Note: the PDK is modified. The flow below ran on IHP SG13G2 with a modified .lib file, in which the cells' delays, pin capacitances and power were randomly rescaled. The results are therefore not those of the original IHP SG13G2. The other PDK files (.lef, .gds, wire RC) are unchanged.

## config.mk

```make
export PLATFORM = ihp-sg13g2
export DESIGN_NAME = div_share_arbiter_flat
export DESIGN_NICKNAME = d
export VERILOG_FILES = /design/src/rtl/div_share_arbiter_if.sv /design/src/rtl/div_share_arbiter.sv /design/src/flat_wrapper.sv
export SDC_FILE = /design/constraint.sdc
export NUM_CORES = 1
export LEC_CHECK = 0
export BUFFER_PORTS_ARGS = -buffer_cell sg13g2_buf_2
export CAP_MARGIN = 10
export CORE_MARGIN = 35
export CORE_UTILIZATION = 45
export CTS_CLUSTER_DIAMETER = 80
export DETAILED_ROUTE_END_ITERATION = 16
export GPL_ROUTABILITY_DRIVEN = 0
export LIB_FILES = /design/modified/sg13g2_stdcell_typ_1p20V_25C.lib
export PLACE_DENSITY = 0.79
export SYNTH_ARGS = -nofsm -noshare
export SYNTH_HDL_FRONTEND = slang
export SYNTH_SLANG_ARGS = --single-unit
```

## constraint.sdc

```tcl
create_clock -name clk -period 1.9 [get_ports clk]
set_input_delay 0.475 -clock clk [delete_from_list [all_inputs] [get_ports clk]]
set_output_delay 0.475 -clock clk [all_outputs]
set_load 0.01 [all_outputs]
```

## src/rtl/div_share_arbiter_if.sv

```systemverilog
// Request, response and divider-side signals of div_share_arbiter.
// The arbiter uses the slave view; the surrounding environment uses the master view.
interface div_share_arbiter_if #(
    parameter int W   = 8,
    parameter int N   = 4,
    parameter int IDW = 2
);
    logic [N-1:0]   req_valid;
    logic [N-1:0]   req_ready;
    logic [N*W-1:0] req_dvnd;
    logic [N*W-1:0] req_dvsr;

    logic           rsp_valid;
    logic           rsp_ready;
    logic [IDW-1:0] rsp_id;
    logic [W-1:0]   rsp_quo;
    logic [W-1:0]   rsp_rmd;
    logic           rsp_dz;
    logic           rsp_tmo;

    logic           div_start;
    logic [W-1:0]   div_dvnd;
    logic [W-1:0]   div_dvsr;
    logic           div_ready;
    logic           div_done;
    logic [W-1:0]   div_quo;
    logic [W-1:0]   div_rmd;

    modport slave (
        input  req_valid, req_dvnd, req_dvsr, rsp_ready,
               div_ready, div_done, div_quo, div_rmd,
        output req_ready, rsp_valid, rsp_id, rsp_quo, rsp_rmd, rsp_dz, rsp_tmo,
               div_start, div_dvnd, div_dvsr
    );

    modport master (
        output req_valid, req_dvnd, req_dvsr, rsp_ready,
               div_ready, div_done, div_quo, div_rmd,
        input  req_ready, rsp_valid, rsp_id, rsp_quo, rsp_rmd, rsp_dz, rsp_tmo,
               div_start, div_dvnd, div_dvsr
    );
endinterface

```

## src/rtl/div_share_arbiter.sv

```systemverilog
// Round-robin sharing of one sequential divider between N requesters.
//
//   state | meaning
//   ARB   | waiting for a valid request while the divider is idle
//   ISSUE | one-cycle start pulse to the divider, watchdog loaded
//   WAIT  | divider busy; watchdog counts down towards a timeout
//   RESP  | result held on the response channel until accepted
//
// Divide-by-zero skips the divider and answers straight from ARB.
module div_share_arbiter #(
    parameter int W   = 8,
    parameter int N   = 4,
    parameter int IDW = 2,
    parameter int TMO = 64,
    parameter int TW  = 7
) (
    input  logic               clk,
    input  logic               rst,
    div_share_arbiter_if.slave bus
);
    typedef enum logic [1:0] {ARB, ISSUE, WAIT, RESP} state_t;

    state_t         state;
    state_t         state_nxt;
    logic [IDW-1:0] ptr;
    logic [IDW-1:0] gnt;
    logic           found;
    logic           accept;
    logic           wdog_tc;
    logic [W-1:0]   sel_dvnd;
    logic [W-1:0]   sel_dvsr;
    logic [TW-1:0]  wdog;
    int             srch_idx;

    // first valid requester at or after the pointer, wrapping past N-1
    always_comb begin
        found    = 1'b0;
        gnt      = '0;
        srch_idx = 0;
        for (int k = 0; k < N; k++) begin
            srch_idx = int'(ptr) + k;
            if (srch_idx >= N) srch_idx = srch_idx - N;
            if (!found && bus.req_valid[srch_idx]) begin
                found = 1'b1;
                gnt   = IDW'(srch_idx);
            end
        end
    end

    assign sel_dvnd = bus.req_dvnd[int'(gnt)*W +: W];
    assign sel_dvsr = bus.req_dvsr[int'(gnt)*W +: W];
    assign accept   = (state == ARB) && found && bus.div_ready;
    // the down-counter is loaded with TMO, so reaching 1 means TMO cycles spent in WAIT
    assign wdog_tc  = (wdog == TW'(1));

    // state register
    always_ff @(posedge clk or posedge rst) begin
        if (rst) state <= ARB;
        else     state <= state_nxt;
    end

    // next-state decode and handshake strobes
    always_comb begin
        state_nxt     = state;
        bus.req_ready = '0;
        bus.div_start = 1'b0;
        bus.rsp_valid = 1'b0;
        case (state)
            ARB: begin
                if (accept) begin
                    bus.req_ready[gnt] = 1'b1;
                    state_nxt = (sel_dvsr == '0) ? RESP : ISSUE;
                end
            end
            ISSUE: begin
                bus.div_start = 1'b1;
                state_nxt     = WAIT;
            end
            WAIT: begin
                if (bus.div_done || wdog_tc) state_nxt = RESP;
            end
            RESP: begin
                bus.rsp_valid = 1'b1;
                if (bus.rsp_ready) state_nxt = ARB;
            end
            default: state_nxt = ARB;
        endcase
    end

    // operand capture, result capture, watchdog and round-robin pointer
    always_ff @(posedge clk or posedge rst) begin
        if (rst) begin
            ptr          <= '0;
            wdog         <= '0;
            bus.div_dvnd <= '0;
            bus.div_dvsr <= '0;
            bus.rsp_id   <= '0;
            bus.rsp_quo  <= '0;
            bus.rsp_rmd  <= '0;
            bus.rsp_dz   <= 1'b0;
            bus.rsp_tmo  <= 1'b0;
        end else begin
            case (state)
                ARB: begin
                    if (accept) begin
                        bus.div_dvnd <= sel_dvnd;
                        bus.div_dvsr <= sel_dvsr;
                        bus.rsp_id   <= gnt;
                        bus.rsp_tmo  <= 1'b0;
                        if (sel_dvsr == '0) begin
                            bus.rsp_quo <= '1;
                            bus.rsp_rmd <= sel_dvnd;
                            bus.rsp_dz  <= 1'b1;
                        end else begin
                            bus.rsp_dz  <= 1'b0;
                        end
                    end
                end
                ISSUE: wdog <= TW'(TMO);
                WAIT: begin
                    if (bus.div_done) begin
                        bus.rsp_quo <= bus.div_quo;
                        bus.rsp_rmd <= bus.div_rmd;
                    end else if (wdog_tc) begin
                        bus.rsp_tmo <= 1'b1;
                        bus.rsp_quo <= '0;
                        bus.rsp_rmd <= '0;
                        wdog        <= '0;
                    end else begin
                        wdog <= wdog - TW'(1);
                    end
                end
                RESP: begin
                    if (bus.rsp_ready)
                        ptr <= (bus.rsp_id == IDW'(N-1)) ? '0 : bus.rsp_id + IDW'(1);
                end
                default: ;
            endcase
        end
    end
endmodule

```

## src/flat_wrapper.sv

```systemverilog
// flat-port wrapper written by rule: the top's interface ports become plain ports
module div_share_arbiter_flat 
#(
    parameter int W   = 8,
    parameter int N   = 4,
    parameter int IDW = 2,
    parameter int TMO = 64,
    parameter int TW  = 7
)
  (clk, rst, bus_req_valid, bus_req_dvnd, bus_req_dvsr, bus_rsp_ready, bus_div_ready, bus_div_done, bus_div_quo, bus_div_rmd, bus_req_ready, bus_rsp_valid, bus_rsp_id, bus_rsp_quo, bus_rsp_rmd, bus_rsp_dz, bus_rsp_tmo, bus_div_start, bus_div_dvnd, bus_div_dvsr);
  div_share_arbiter_if #(.W(W), .N(N), .IDW(IDW)) bus_i ();
  input  logic clk;
  input  logic rst;
  input wire logic [$bits(bus_i.req_valid)-1:0] bus_req_valid;
  input wire logic [$bits(bus_i.req_dvnd)-1:0] bus_req_dvnd;
  input wire logic [$bits(bus_i.req_dvsr)-1:0] bus_req_dvsr;
  input wire logic [$bits(bus_i.rsp_ready)-1:0] bus_rsp_ready;
  input wire logic [$bits(bus_i.div_ready)-1:0] bus_div_ready;
  input wire logic [$bits(bus_i.div_done)-1:0] bus_div_done;
  input wire logic [$bits(bus_i.div_quo)-1:0] bus_div_quo;
  input wire logic [$bits(bus_i.div_rmd)-1:0] bus_div_rmd;
  output wire logic [$bits(bus_i.req_ready)-1:0] bus_req_ready;
  output wire logic [$bits(bus_i.rsp_valid)-1:0] bus_rsp_valid;
  output wire logic [$bits(bus_i.rsp_id)-1:0] bus_rsp_id;
  output wire logic [$bits(bus_i.rsp_quo)-1:0] bus_rsp_quo;
  output wire logic [$bits(bus_i.rsp_rmd)-1:0] bus_rsp_rmd;
  output wire logic [$bits(bus_i.rsp_dz)-1:0] bus_rsp_dz;
  output wire logic [$bits(bus_i.rsp_tmo)-1:0] bus_rsp_tmo;
  output wire logic [$bits(bus_i.div_start)-1:0] bus_div_start;
  output wire logic [$bits(bus_i.div_dvnd)-1:0] bus_div_dvnd;
  output wire logic [$bits(bus_i.div_dvsr)-1:0] bus_div_dvsr;
  assign bus_i.req_valid = bus_req_valid;
  assign bus_i.req_dvnd = bus_req_dvnd;
  assign bus_i.req_dvsr = bus_req_dvsr;
  assign bus_i.rsp_ready = bus_rsp_ready;
  assign bus_i.div_ready = bus_div_ready;
  assign bus_i.div_done = bus_div_done;
  assign bus_i.div_quo = bus_div_quo;
  assign bus_i.div_rmd = bus_div_rmd;
  assign bus_req_ready = bus_i.req_ready;
  assign bus_rsp_valid = bus_i.rsp_valid;
  assign bus_rsp_id = bus_i.rsp_id;
  assign bus_rsp_quo = bus_i.rsp_quo;
  assign bus_rsp_rmd = bus_i.rsp_rmd;
  assign bus_rsp_dz = bus_i.rsp_dz;
  assign bus_rsp_tmo = bus_i.rsp_tmo;
  assign bus_div_start = bus_i.div_start;
  assign bus_div_dvnd = bus_i.div_dvnd;
  assign bus_div_dvsr = bus_i.div_dvsr;
  div_share_arbiter #(.W(W), .N(N), .IDW(IDW), .TMO(TMO), .TW(TW)) u_core (.clk(clk), .rst(rst), .bus(bus_i));
endmodule
```

## ihp-sg13g2_excerpts/config.mk

```make
# Excerpt of ihp-sg13g2/config.mk
# The design's config.mk overrides what is set with ?=.
export DONT_USE_CELLS += \
sg13g2_lgcp_1 \
sg13g2_sighold \
sg13g2_slgcp_1 \
sg13g2_dfrbp_2
export IO_PLACER_V ?= Metal2
export IO_PLACER_H ?= Metal3
export MIN_ROUTING_LAYER    ?= Metal2
export MAX_ROUTING_LAYER    ?= Metal5
```

## ihp-sg13g2_excerpts/tech.lef

```lef
# Excerpt of ihp-sg13g2/lef/sg13g2_tech.lef
LAYER Metal2
  TYPE ROUTING ;
  DIRECTION VERTICAL ;
  PITCH 0.48 ;
  WIDTH 0.20 ;
END Metal2
LAYER Metal3
  TYPE ROUTING ;
  DIRECTION HORIZONTAL ;
  PITCH 0.42 ;
  WIDTH 0.20 ;
END Metal3
LAYER Metal4
  TYPE ROUTING ;
  DIRECTION VERTICAL ;
  PITCH 0.48 ;
  WIDTH 0.20 ;
END Metal4
LAYER Metal5
  TYPE ROUTING ;
  DIRECTION HORIZONTAL ;
  PITCH 0.42 ;
  WIDTH 0.20 ;
END Metal5
# Excerpt of ihp-sg13g2/lef/sg13g2_stdcell.lef
SITE CoreSite
  CLASS CORE ;
  SIZE 0.48 BY 3.78 ;
END CoreSite
```

## ihp-sg13g2_excerpts/setRC.tcl

```tcl
# Excerpt of ihp-sg13g2/setRC.tcl
# kohm/um and pF/um, for estimates until the routed wires are extracted.
set_layer_rc -layer Metal2 -resistance 2.53519E-03 -capacitance 1.69121E-04
set_layer_rc -layer Metal3 -resistance 1.54329E-03 -capacitance 1.82832E-04
set_layer_rc -layer Metal4 -resistance 6.31424E-04 -capacitance 1.66454E-04
set_layer_rc -layer Metal5 -resistance 6.84051E-04 -capacitance 8.57431E-05
set_wire_rc -signal -resistance 2.07259E-03 -capacitance 1.73072E-04
set_wire_rc -clock -resistance 2.48603E-03 -capacitance 1.44812E-04
```

## ihp-sg13g2_excerpts/modified/cells.lib

```liberty
/* modified .lib (not the original values) */
/* An excerpt, not the whole library; the values are the modified ones that the flow read. Cells:
   for some kinds of gate, the type with the most total area after synthesis of the first run. It
   also covers part of the worst setup path after synthesis of the first run. Some of that path's
   arcs have their delay table, with only the index points near the path's slews and loads. Where
   several tables fit an arc's edges, the slowest sets its delay; tables that set no delay on this
   path are left out. Further tables are examples, with their first few index points only.
   Everything else is left out. */
/* /design/modified/sg13g2_stdcell_typ_1p20V_25C.lib (modified) */
library (sg13g2_stdcell_typ_1p20V_25C) {
  delay_model : table_lookup;
  capacitive_load_unit (1,pf);
  leakage_power_unit : "1pW";
  time_unit : "1ns";
  voltage_unit : "1V";
  nom_voltage : 1.2;
  power_lut_template (POWER_7x7ds1) {
    variable_1 : input_transition_time;
    variable_2 : total_output_net_capacitance;
  }
  lu_table_template (TIMING_DELAY_7x7ds1) {
    variable_1 : input_net_transition;
    variable_2 : total_output_net_capacitance;
  }
  power_lut_template (passive_POWER_7x1ds1) {
    variable_1 : input_transition_time;
  }
  cell (sg13g2_a221oi_1) {
    area : 14.5152;
    cell_leakage_power : 175.22;
    pin (Y) {
      direction : "output";
      function : "!((A1*A2)+(B1*B2)+C1)";
      timing () {
        related_pin : "A2";
        timing_sense : negative_unate;
        timing_type : combinational;
        when : "(A1 * B1 * !B2 * !C1)";
        cell_rise (TIMING_DELAY_7x7ds1) {
          index_1 ("0.0186, 0.0966");
          index_2 ("0.001, 0.0234, 0.039");
          values ( \
            "0.120993, 0.324645, 0.464619", \
            "0.151866, 0.356799, 0.496985" \
          );
        }
      }
    }
    pin (A1) {
      direction : "input";
      capacitance : 0.0042125;
    }
    pin (A2) {
      direction : "input";
      capacitance : 0.00426351;
    }
    pin (B1) {
      direction : "input";
      capacitance : 0.00415283;
    }
    pin (B2) {
      direction : "input";
      capacitance : 0.00428924;
    }
    pin (C1) {
      direction : "input";
      capacitance : 0.00405538;
    }
  }
  cell (sg13g2_and2_1) {
    area : 9.072;
    cell_leakage_power : 148.619;
    pin (X) {
      direction : "output";
      function : "(A*B)";
      timing () {
        related_pin : "A";
        timing_sense : positive_unate;
        timing_type : combinational;
        cell_rise (TIMING_DELAY_7x7ds1) {
          index_1 ("0.0186, 0.0966, 0.174");
          index_2 ("0.001, 0.0234");
          values ( \
            "0.0676235, 0.137784", \
            "0.100457, 0.17161", \
            "0.122003, 0.193999" \
          );
        }
      }
    }
    pin (A) {
      direction : "input";
      capacitance : 0.00345788;
    }
    pin (B) {
      direction : "input";
      capacitance : 0.00344912;
    }
  }
  cell (sg13g2_buf_1) {
    area : 7.2576;
    cell_leakage_power : 118.039;
    pin (X) {
      direction : "output";
      function : "A";
      timing () {
        related_pin : "A";
        timing_sense : positive_unate;
        timing_type : combinational;
        cell_rise (TIMING_DELAY_7x7ds1) {
          index_1 ("0.0186, 0.0966, 0.174");
          index_2 ("0.0648, 0.108");
          values ( \
            "0.182347, 0.277266", \
            "0.209105, 0.304169", \
            "0.22616, 0.321097" \
          );
        }
      }
    }
    pin (A) {
      direction : "input";
      capacitance : 0.00316875;
    }
  }
  cell (sg13g2_dfrbpq_1) {
    area : 48.9888;
    cell_leakage_power : 643.25;
    pin (Q) {
      direction : "output";
      function : "IQ";
      timing () {
        related_pin : "CLK";
        timing_sense : non_unate;
        timing_type : rising_edge;
        cell_rise (TIMING_DELAY_7x7ds1) {
          index_1 ("0.0186, 0.0966");
          index_2 ("0.001, 0.0234");
          values ( \
            "0.128176, 0.181676", \
            "0.158984, 0.212956" \
          );
        }
      }
    }
    pin (CLK) {
      direction : "input";
      capacitance : 0.00404373;
      internal_power () {
        rise_power (passive_POWER_7x1ds1) {
          index_1 ("0.0186, 0.0966");
          values ( \
            "0.0156865, 0.0151379" \
          );
        }
      }
    }
    pin (D) {
      direction : "input";
      capacitance : 0.00207265;
    }
    pin (RESET_B) {
      direction : "input";
      capacitance : 0.00742652;
    }
    ff (IQ,IQN) {
      clear : "RESET_B'";
      clocked_on : "CLK";
      next_state : "D";
    }
  }
  cell (sg13g2_inv_1) {
    area : 5.4432;
    cell_leakage_power : 68.0435;
    pin (Y) {
      direction : "output";
      function : "!(A)";
      timing () {
        related_pin : "A";
        timing_sense : negative_unate;
        timing_type : combinational;
        cell_fall (TIMING_DELAY_7x7ds1) {
          index_1 ("0.174, 0.3294");
          index_2 ("0.001, 0.0234");
          values ( \
            "0.0453661, 0.136706", \
            "0.0575713, 0.182556" \
          );
        }
      }
    }
    pin (A) {
      direction : "input";
      capacitance : 0.00369901;
    }
  }
  cell (sg13g2_mux2_1) {
    area : 18.144;
    pin (X) {
      direction : "output";
      function : "(!S*A0)+(S*A1)";
      timing () {
        related_pin : "A0";
        timing_sense : positive_unate;
        timing_type : combinational;
        cell_fall (TIMING_DELAY_7x7ds1) {
          index_1 ("0.0186, 0.0966, 0.174");
          index_2 ("0.001, 0.0234");
          values ( \
            "0.079692, 0.140725", \
            "0.105602, 0.167529", \
            "0.125231, 0.189018" \
          );
        }
      }
    }
    pin (A0) {
      direction : "input";
      capacitance : 0.0040318;
    }
    pin (A1) {
      direction : "input";
      capacitance : 0.00418268;
    }
    pin (S) {
      direction : "input";
      capacitance : 0.00732295;
    }
  }
  cell (sg13g2_mux4_1) {
    area : 38.1024;
    cell_leakage_power : 367.33;
    pin (X) {
      direction : "output";
      function : "(A0*(!S0*!S1))+(A1*(S0*!S1))+(A2*(!S0*S1))+(A3*(S0*S1))";
      internal_power () {
        related_pin : "S1";
        rise_power (POWER_7x7ds1) {
          index_1 ("0.0186, 0.0966, 0.174");
          index_2 ("0.001, 0.0234, 0.039");
          values ( \
            "0.0143524, 0.0149298, 0.015018", \
            "0.0149186, 0.0156181, 0.015664", \
            "0.0154435, 0.0159725, 0.0161115" \
          );
        }
      }
    }
    pin (A0) {
      direction : "input";
      capacitance : 0.00403448;
    }
    pin (A1) {
      direction : "input";
      capacitance : 0.00400162;
    }
    pin (A2) {
      direction : "input";
      capacitance : 0.00403252;
    }
    pin (A3) {
      direction : "input";
      capacitance : 0.00412207;
    }
    pin (S0) {
      direction : "input";
      capacitance : 0.0119607;
    }
    pin (S1) {
      direction : "input";
      capacitance : 0.00727617;
    }
  }
  cell (sg13g2_nand2_1) {
    area : 7.2576;
    cell_leakage_power : 109.682;
    pin (Y) {
      direction : "output";
      function : "!(A*B)";
      timing () {
        related_pin : "A";
        timing_sense : negative_unate;
        timing_type : combinational;
        cell_rise (TIMING_DELAY_7x7ds1) {
          index_1 ("0.0186, 0.0966");
          index_2 ("0.001, 0.0234");
          values ( \
            "0.0272616, 0.104232", \
            "0.0524467, 0.155416" \
          );
        }
      }
    }
    pin (A) {
      direction : "input";
      capacitance : 0.0043289;
    }
    pin (B) {
      direction : "input";
      capacitance : 0.00446718;
    }
  }
  cell (sg13g2_nor2_1) {
    area : 7.2576;
    cell_leakage_power : 72.1434;
    pin (Y) {
      direction : "output";
      function : "!(A+B)";
      internal_power () {
        related_pin : "B";
        rise_power (POWER_7x7ds1) {
          index_1 ("0.0186, 0.0966");
          index_2 ("0.001, 0.0234, 0.039");
          values ( \
            "0.00268379, 0.00318576, 0.00318878", \
            "0.00258356, 0.00288144, 0.00292411" \
          );
        }
      }
    }
    pin (A) {
      direction : "input";
      capacitance : 0.00422655;
    }
    pin (B) {
      direction : "input";
      capacitance : 0.00405749;
    }
  }
  cell (sg13g2_nor3_1) {
    area : 9.072;
    pin (Y) {
      direction : "output";
      function : "!(A+B+C)";
      timing () {
        related_pin : "A";
        timing_sense : negative_unate;
        timing_type : combinational;
        cell_rise (TIMING_DELAY_7x7ds1) {
          index_1 ("0.0186, 0.0966");
          index_2 ("0.001, 0.0234");
          values ( \
            "0.0729283, 0.261822", \
            "0.097223, 0.287835" \
          );
        }
      }
    }
    pin (A) {
      direction : "input";
      capacitance : 0.00418526;
    }
    pin (B) {
      direction : "input";
      capacitance : 0.00420094;
    }
    pin (C) {
      direction : "input";
      capacitance : 0.00402928;
    }
  }
  cell (sg13g2_o21ai_1) {
    area : 9.072;
    cell_leakage_power : 119.042;
    pin (Y) {
      direction : "output";
      function : "!((A1+A2)*B1)";
      timing () {
        related_pin : "A1";
        timing_sense : negative_unate;
        timing_type : combinational;
        cell_rise (TIMING_DELAY_7x7ds1) {
          index_1 ("0.0186, 0.0966, 0.174");
          index_2 ("0.001, 0.0234");
          values ( \
            "0.0634994, 0.212446", \
            "0.0905809, 0.24323", \
            "0.10819, 0.269577" \
          );
        }
      }
    }
    pin (A1) {
      direction : "input";
      capacitance : 0.00509104;
    }
    pin (A2) {
      direction : "input";
      capacitance : 0.00504431;
    }
    pin (B1) {
      direction : "input";
      capacitance : 0.00484654;
    }
  }
  cell (sg13g2_xor2_1) {
    area : 14.5152;
    cell_leakage_power : 184.817;
    pin (X) {
      direction : "output";
      function : "(A^B)";
      timing () {
        related_pin : "A";
        timing_sense : non_unate;
        timing_type : combinational;
        cell_rise (TIMING_DELAY_7x7ds1) {
          index_1 ("0.0186, 0.0966, 0.174");
          index_2 ("0.001, 0.0234, 0.039");
          values ( \
            "0.0593135, 0.192574, 0.283843", \
            "0.088213, 0.226005, 0.317571", \
            "0.105899, 0.254146, 0.346479" \
          );
        }
      }
    }
    pin (A) {
      direction : "input";
      capacitance : 0.00769866;
    }
    pin (B) {
      direction : "input";
      capacitance : 0.00688172;
    }
  }
}
```

Results with the modified .lib:
Use of the excerpt's cells after synthesis of the first run:

Cells by type
* dfrbpq_1: count 47, area 2302.5 sq um
* mux4_1: count 16, area 609.6 sq um
* mux2_1: count 18, area 326.6 sq um
* nor2_1: count 41, area 297.6 sq um
* a221oi_1: count 18, area 261.3 sq um
* nand2_1: count 24, area 174.2 sq um
* o21ai_1: count 14, area 127.0 sq um
* buf_1: count 16, area 116.1 sq um
* nor3_1: count 7, area 63.5 sq um
* inv_1: count 9, area 49.0 sq um
* and2_1: count 2, area 18.1 sq um
* xor2_1: count 1, area 14.5 sq um
* other types (11): count 51, area 515.3 sq um
* total: count 264, area 4875.3 sq um

Slew, load and delay along the worst setup path after synthesis of the first run:

OpenSTA, ideal clock, no wires.

* path kind: input -> output
* input arrival: 0.4750 ns

Arcs
* mux2_1: timing arc A0 to X, transitions fall to fall, slew at the input 0.0000 ns, fanout 1, load 0.0042 pF, cell delay 0.0822 ns, arrival at the output 0.5572 ns
* a221oi_1: timing arc A2 to Y, transitions fall to rise, slew at the input 0.0313 ns, fanout 1, load 0.0037 pF, cell delay 0.1508 ns, arrival at the output 0.7080 ns
* buf_2: timing arc A to X, transitions rise to rise, slew at the input 0.1197 ns, fanout 10, load 0.0763 pF, cell delay 0.1689 ns, arrival at the output 0.8769 ns
* buf_1: timing arc A to X, transitions rise to rise, slew at the input 0.1296 ns, fanout 10, load 0.0980 pF, cell delay 0.2894 ns, arrival at the output 1.1663 ns
* inv_1: timing arc A to Y, transitions rise to fall, slew at the input 0.3198 ns, fanout 3, load 0.0134 pF, cell delay 0.1251 ns, arrival at the output 1.2914 ns
* nor3_1: timing arc A to Y, transitions fall to rise, slew at the input 0.0921 ns, fanout 1, load 0.0100 pF, cell delay 0.1724 ns, arrival at the output 1.4638 ns

* arrival time: 1.4638 ns
* required time: 1.4250 ns
* slack: -0.0388 ns

Results with the modified .lib:
==> results.toml, run 1 <==
[detailed_routing]
initialDrtViolationCount = 116
vias = 2574
route.metal4.wl_um = 209
ant_nets = 0
drt-pass1-iter-count = 4
drcViolationCount = 0
wl_per_cell_um = 32.1
routed_wl_um = 14300
via_per_inst = 5.78
wl_metal3_um = 7430
metal2_length_um = 6640

[cells_and_area]
drive_gt1_share_pct = 35.1
final_area_um2 = 6600
syn2layout_area_growth_pct = 35.4
nets = 535
antenna_cells = 0
fillers = 523

[worst_setup_path]
end_kind = "primary output"
crit_path_max_fanout = 5
cpMaxStageDelayCell = "a221oi_1"
crit_arrival_ns = 1.36
worstSetupPathType = "primary input to primary output"
cp.required_ns = 1.42
cp_num_buf_inv = 6
reg2reg_slack_ns = 0.25
startpoint_type = "primary input"
critical-path-max-stage-delay_ns = 0.18
cp_top_family = "buffers and inverters"
crit_chain = "buf_2, buf_1, mux2_1, a221oi_1, buf_4, buf_1, inv_1, nor3_1, buf_2"

[synthesis]
synth_top_area_share_pct = 47.2
yosysSeqAreaShare_pct = 47.2
yosysWarnings = 1
syn_area_um2 = 4880
synth_seq_cells = 47
ys_dominant_reg_cell = "dfrbpq_1"
yosysTopAreaCell = "dfrbpq_1"
syn-num-nets = 353
synth.avg_cell_area_um2 = 18.5
synth_area_leaders = "dfrbpq_1 47%, mux4_1 13%, mux2_1 6.7%"
syn_inst = 264
synthDistinctLibCells = 23

[run_status]
status = "complete, no violations"

[placed_design]
dpl.hpwl_um = 12500
placed_area_um2 = 6440
numPortBuffers = 130
pre_cts_slack_ns = -0.0958

[sta]
final.period_utilization_pct = 96.8
rsz0062_at_grt = "no"
setup_viol = 0
relSlewSlack_pct = 88.4
holdWs_ns = 0.268
setup_tns_ns = 0
timing.final.hold_violations = 0
drv_fanout = 0
final_max_slew_viol_count = 0
tightest_slew_ns = 0.290
fmax_mhz = 544
setup_slack_ns = 0.0605
skew_ns = 0.00394
min_period_ns = 1.84

[pwr]
peakVddDrop_mv = 15.5
p_per_area_nw_per_um2 = 994
p_leak_nw = 316

[floorplan]
rows = 26
tapCellCount = 0
core_um2 = 10200
ioPinCount = 131
start_util_pct = 47.8
die_area_um2 = 30300
die_y_um = 174
die_w_um = 174

[run]
drv_cap = 0

[clocking]
cts_tree = "built"
hold_buffers = 0
root_buffer = "buf_4"
clock_sinks = 47
numCtsBuffers = 9
cts.clk_slew.worst_paths_ns = 0.04
ctsHtreeMaxLevel = 3
clk_latency_ns = 0.19
cts_max_path_buffers = 2

[global_routing]
grt_pass1_vias = 2681
grt-ovfl-total = 0
grt_start_max_net_pins = 9
antenna_found_initial = 0
grt_pass1_wl_um = 20300
grt_usage_pct = 6.11

[hold_path]
hp-class = "register to register"
-- sequential cells by signal (all words and copies together) (netlist names) --
register and flops:
u_core.bus.rsp_rmd 8, u_core.bus.div_dvsr 8, u_core.bus.rsp_id 2, u_core.bus.rsp_quo 8
u_core.wdog 7, u_core.state 2, u_core.bus.rsp_tmo 1, u_core.bus.rsp_dz 1
u_core.bus.div_dvnd 8, u_core.ptr 2
-- final timing paths --
check,start,endpoint,depth (start not counted)
max reg2reg,u_core.ptr[1],u_core.bus.rsp_quo[4],10
min,u_core.bus.div_dvnd[1],u_core.bus.div_dvnd[1],1
min in group asynchronous,rst,u_core.bus.rsp_dz,2
max in group asynchronous,rst,u_core.bus.div_dvnd[7],4
min reg2reg,u_core.bus.div_dvnd[1],u_core.bus.div_dvnd[1],1
max,bus_req_valid[2],bus_req_ready[1],9
-- synthesized netlist by cell type, drive strengths merged, types with 4 or more instances --
library cell,count
dfrbpq,47
o21ai,14
nand2,26
nor3,7
mux4,16
nand3,7
a21oi,19
inv,9
nor4,4
buf,19
nor2,41
mux2,18
a221oi,18
nor2b,12
-- area by class of cell --
| type | count | area (µm²) | area share (%) |
|---|---|---|---|
| Clock inverter | 1 | 5.44 | 0.0824 |
| Clock buffer | 9 | 131 | 1.98 |
| Inverter | 9 | 49.0 | 0.742 |
| Multi-Input combinational cell | 189 | 2380 | 36.0 |
| Timing Repair Buffer | 190 | 1740 | 26.4 |
| Sequential cell | 47 | 2300 | 34.9 |
-- metrics by stage --
stage                     utilization, %  cells  power, mW
final                               64.8    445       6.56
after global routing                64.8    445       6.82
after global placement              63.2    432       5.91
after detailed placement            63.2    432       5.99
after CTS                           64.5    442       6.58
after floorplan                        -    264       4.84
-- report_power, final --
part / total (mW) / internal [mW] / switching, mW
clock network: 0.599 / 0.332 / 0.266
logic: 2.88 / 1.77 / 1.11
registers: 3.08 / 2.84 / 0.244
total: 6.56 / 4.94 / 1.62
-- cells by family (layout without fill, tap and decap cells) --
family	Yosys count	in the layout	synth area share, %
compound gates	54	54	12.2
simple gates	100	100	17.0
xor+xnor	1	1	0.298
flops	47	47	47.2
mux	34	34	19.2
buf+inv	28	209	4.06
-- timing repair --
item,in CTS,in global routing
setup buffers,0,3
gates resized for setup,0,1
setup endpoints to repair,0,4
-- cell usage in the layout, fill, tap and decap left out --
cell	n
buf_2	135
buf_1	47
dfrbpq_1	47
nor2_1	41
nand2_1	24
a21oi_1	19
a221oi_1	18
mux2_1	18
mux4_1	16
o21ai_1	14
buf_4	13
nor2b_1	12
inv_1	10
nand3_1	7
nor3_1	7
buf_8	3
nand2_2	2
nor4_1	2
and2_1	2
nor4_2	2
a21o_1	2
a22oi_1	1
and4_1	1
xor2_1	1
buf_16	1
-- per-layer routing --
metal   global-route usage (%)  vias to the layer above  share of wire (%)
Metal4                   0.114                        0                1.5
Metal5                       0                        -                  0
Metal2                    12.9                     1159                 46
Metal3                    11.5                       37                 52
Metal1                       -                     1378                  -
Power figures use the tool's default switching activity.
==> run 2: changes to the inputs <==
ABC_AREA = 1   (was default)
CORE_UTILIZATION = 46   (was 45)
CTS_CLUSTER_SIZE = 8   (was default)
PLACE_DENSITY = 0.78   (was 0.79)
Results with the modified .lib:
==> run 2 against run 1 <==
The flow now finishes with violations (setup timing); worst hold slack worse by 0.0018 ns; non-clock buffer count grew 39; fmax shrank 14%; synthesized area up 12%.
==> results.toml, run 2 <==
[run_status]
status = "finished, violations left"
violations = "setup timing"

[worst_setup_path]
crit_arrival_ns = 2.22
crit_path_max_fanout = 8
critical-path-max-stage-delay_ns = 0.11
cp_common_cell = "nor2_2"
cp-startpoint = "bus_req_valid[2]"
end_kind = "register"
worstSetupPathType = "primary input to register"
crit_chain = "buf_16, nor2_2, nor2_2, nor2_2, inv_2, buf_4, nor4_2, buf_2, nor3_2, buf_1, nand2_2, buf_8, nor2b_1, nor2_1, nand2_2, nor2_2, nand2_2, nor2_2, nor2b_2, nor2b_2, buf_8, nor2b_2, nor2_1"
cp.required_ns = 1.99
regToRegStartpoint = "u_core.ptr[0]"
cpMaxStageDelayCell = "nor4_2"
startpoint_type = "primary input"

[sta]
relSlewSlack_pct = 83.4
final_max_slew_viol_count = 0
setup_viol = 21
holdWs_ns = 0.266
setup_slack_ns = -0.227
drv_fanout = 0
skew_ns = 0.00461
min_period_ns = 2.13
rsz0062_at_grt = "yes"
final.period_utilization_pct = 112
timing.final.hold_violations = 0
tightest_slew_ns = 0.417
fmax_mhz = 470
setup_tns_ns = -3.78

[detailed_routing]
ant_nets = 0
drcViolationCount = 0
metal2_length_um = 9460
via_per_inst = 5.41
initialDrtViolationCount = 185
wl_metal3_um = 7150
drt-pass1-iter-count = 4
route.metal4.wl_um = 691
wl_per_cell_um = 27.2
routed_wl_um = 17300
vias = 3441

[cells_and_area]
nets = 726
syn2layout_area_growth_pct = 45.3
layout_common_cells = "146 x buf_2, 71 x buf_1, 64 x inv_1"
drive_gt1_share_pct = 41.5
final_area_um2 = 7960
fillers = 576
antenna_cells = 0
final_common_cell = "buf_2"

[floorplan]
start_util_pct = 47.5
rows = 28
tapCellCount = 0
die_y_um = 179
ioPinCount = 131
die_w_um = 179
die_area_um2 = 32100
core_um2 = 11500

[placed_design]
placed_area_um2 = 7230
pre_cts_slack_ns = -0.457
numPortBuffers = 130
dpl.hpwl_um = 14100

[synthesis]
synth_seq_cells = 47
yosysSeqAreaShare_pct = 42.0
synth.avg_cell_area_um2 = 13.5
yosysWarnings = 1
syn_area_um2 = 5480
synth_top_area_share_pct = 42.0
yosysMostFrequentCell = "nor2_1"
synthDistinctLibCells = 29
yosysTopAreaCell = "dfrbpq_1"
syn-num-nets = 495
syn_inst = 406
ys_dominant_reg_cell = "dfrbpq_1"
synth_area_leaders = "dfrbpq_1 42%, nor2_1 11%, inv_1 6.5%"
synth_common_cells = "80 x nor2_1, 65 x inv_1, 47 x dfrbpq_1"

[clocking]
root_buffer = "buf_4"
clock_sinks = 47
cts_tree = "built"
cts.clk_slew.worst_paths_ns = 0.04
clk_latency_ns = 0.20
cts_max_path_buffers = 2
numCtsBuffers = 9
ctsHtreeMaxLevel = 3

[global_routing]
grt_pass1_vias = 3443
grt_usage_pct = 6.95
grt_start_max_net_pins = 9
grt_pass1_wl_um = 24200
antenna_found_initial = 0
grt-ovfl-total = 0

[run]
drv_cap = 0

[hold_path]
hp-class = "register to register"
min-delay-start = "u_core.bus.div_dvsr[3]"
[run 2: changes by cell type in the layout (fill, tap and decap cells not counted), sizes merged, moves of 25 or more]
cell / change
inv: +60
nor2: +51
buf: +39
nor2b: +31
nor3: +31
a22oi: +25
[run 2: timing repair]
item / in CTS / in global routing
resized for setup: 36 / 50
pin swaps: 20 / 28
setup buffers: 12 / 12
hold buffers: 0 / 0
endpoints found under the setup margin: 22 / 30
[run 2: metrics by stage]
stage / cells / util, %
floorplan: 406 / -
global placement: 605 / 62.7
detailed placement: 605 / 62.7
CTS: 627 / 66.8
global route: 636 / 69.0
finish: 636 / 69.0
[run 2: critical path: cells and delay by family]
family / cells / cell delay [ns]
simple gates: 16 / 1.24
buf+inv: 7 / 0.50
[run 2: worst paths after layout]
check,cells past startpoint,slack (ns),end
max in group asynchronous,4,0.93,u_core.wdog[1]
min in group asynchronous,2,0.65,u_core.bus.rsp_quo[6]
min reg2reg,1,0.27,u_core.bus.div_dvsr[3]
min,1,0.27,u_core.bus.div_dvsr[3]
max,23,-0.23,u_core.bus.rsp_rmd[7]
max reg2reg,22,-0.19,u_core.bus.rsp_rmd[7]
[run 2: routing by layer]
metal	share of wire, %	global-route usage, %
Metal3	41	10.3
Metal2	55	18.0
Metal5	0	0
Metal4	4.0	0.362
[run 2: cells by family (layout without fill, tap and decap cells)]
family / after synthesis / in the layout / synth area share (%)
flip-flops: 47 / 47 / 42.0
buffers and inverters: 78 / 308 / 9.14
XOR/XNOR: 4 / 4 / 1.06
AO/OA/AOI/OAI: 51 / 51 / 9.69
multiplexers: 17 / 17 / 5.63
AND/OR/NAND/NOR: 209 / 209 / 32.5
[run 2: layout make-up]
cell class	count	area (µm²)	area share, %
clock inverters	1	5.44	0.0684
flip-flops and latches	47	2300	28.9
inverters	69	397	4.99
clock buffers	9	131	1.64
multi-input cells	281	2970	37.4
repair buffers	229	2150	27.0
Power of run 2 is not shown: default switching activity piles up to over one toggle a cycle in this logic, so the estimate is an artifact.
==> run 3: changes to the inputs <==
GPL_TIMING_DRIVEN = 0   (was default)
Results with the modified .lib:
==> run 3 against run 2 <==
Count of clock-buffer cells in the layout stayed put; core utilization is 5.1 points higher; the run still ends with setup timing unresolved; highest routed layer is now Metal5; global-route usage is 0.95 points higher; wire length is 16% higher; flip-flop and latch count stayed put; register-to-register slack worse by 0.26 ns; worst hold slack better by 0.0037 ns; sequential share of layout area is 2.0 points lower; cell count is 5.3% higher.
==> results.toml, run 3 (synthesis gave the netlist of run 2 again) <==
[run_status]
status = "finished, violations left"
violations = "setup timing"

[detailed_routing]
drcViolationCount = 0
drt-pass1-iter-count = 4
initialDrtViolationCount = 333
ant_nets = 0
via_per_inst = 5.70
wl_per_cell_um = 30.1
routed_wl_um = 20100
vias = 3821

[clocking]
ctsHtreeMaxLevel = 3
hold_buffers = 0
numCtsBuffers = 9
root_buffer = "buf_4"
cts.clk_slew.worst_paths_ns = 0.04
cts_tree = "built"
clk_latency_ns = 0.20
clock_sinks = 47
cts_max_path_buffers = 2

[placed_design]
dp_cells = 557
dpl.hpwl_um = 13800
placed_area_um2 = 6830
numPortBuffers = 130

[worst_setup_path]
worstSetupPathType = "primary input to register"
cp.required_ns = 2.00
critical-path-max-stage-delay_ns = 0.13
startpoint_type = "primary input"
crit_arrival_ns = 2.48
crit_path_max_fanout = 8
end_kind = "register"
cp_common_cell = "nor2_2"
cpMaxStageDelayCell = "nor2_2"
crit_chain = "buf_8, nor2_2, nor2_2, nor2_2, inv_2, nor2_2, nor2_2, nor3_2, nor2_2, buf_1, nand2_2, buf_2, buf_1, nor2b_2, nor2_2, nand2_2, nor2_2, nand2_2, nor2_2, nor2b_2, buf_1, buf_4, nor3_2, nor2_2"

[floorplan]
ioPinCount = 131
rows = 28
die_area_um2 = 32100
start_util_pct = 47.5
die_y_um = 179
tapCellCount = 0
die_w_um = 179
core_um2 = 11500

[global_routing]
grt-ovfl-total = 0
antenna_found_initial = 0
grt_pass1_wl_um = 27500
grt_pass1_vias = 3681
grt_start_max_net_pins = 9
grt_usage_pct = 7.90

[sta]
skew_ns = 0.00511
fmax_mhz = 421
min_period_ns = 2.37
rsz0062_at_grt = "yes"
relSlewSlack_pct = 83.7
final.period_utilization_pct = 125
drv_fanout = 0
final_max_slew_viol_count = 0
setup_tns_ns = -9.72
setup_viol = 34
setup_slack_ns = -0.474
tightest_slew_ns = 0.408
timing.final.hold_violations = 0

[cells_and_area]
final-instance-count-excl-fill = 670
drive_gt1_share_pct = 46.6
final_area_um2 = 8540
nets = 760
fillers = 523
layout_common_cells = "151 x buf_2, 90 x buf_1, 61 x inv_1"
final_common_cell = "buf_2"
postLayoutCoreUtil_pct = 74.1
syn2layout_area_growth_pct = 55.9
antenna_cells = 0

[hold_path]
hp-class = "register to register"

[run]
drv_cap = 0
## run 3: changes by cell type in the layout (fill, tap and decap cells not counted), sizes merged
cell / change
buf: +34
## run 3: final cells by class
cell class | count | area (µm²) | area share [%]
plain buffers | 8 | 83.5 | 0.977
clock buffers | 9 | 131 | 1.53
clock inverters | 1 | 5.44 | 0.0637
inverters | 69 | 434 | 5.08
multi-input cells | 281 | 3100 | 36.3
flip-flops and latches | 47 | 2300 | 27.0
repair buffers | 255 | 2490 | 29.1
## run 3: metrics by stage
stage / hold slack (ns) / setup WS (ns)
after floorplan: 0.246 / -0.322
after global placement: 0.258 / -0.728
after detailed placement: 0.258 / -1.06
after CTS: 0.268 / -0.310
after global routing: 0.275 / -0.583
final: 0.270 / -0.474
## run 3: timing repair
action,4_1_cts,5_1_grt
endpoints found under the setup margin,38,35
resized for setup,71,93
pin swaps,41,49
setup buffers,146,38
## run 3: worst paths after layout
path,to,slack (ns),from,depth (start not counted)
min in group asynchronous,u_core.wdog[5],0.61,rst,3
min reg2reg,u_core.bus.div_dvnd[6],0.27,u_core.bus.div_dvnd[6],1
max reg2reg,u_core.bus.rsp_rmd[0],-0.45,u_core.ptr[0],25
min,u_core.bus.div_dvnd[6],0.27,u_core.bus.div_dvnd[6],1
max in group asynchronous,u_core.bus.rsp_rmd[4],0.98,rst,4
max,u_core.bus.rsp_rmd[0],-0.47,bus_req_valid[1],24
## run 3: layer usage
metal	GRT usage, %	wire [µm]	vias up
Metal3	11.2	7900	200
Metal5	0	10	-
Metal2	20.9	10900	1754
Metal4	0.695	1360	2
Metal1	-	-	1865
## run 3: worst max-delay path: cells and delay by family
family | cells | cell delay, ns
simple gates | 17 | 1.45
buf+inv | 7 | 0.55
Power of run 3 is left out for the same reason.
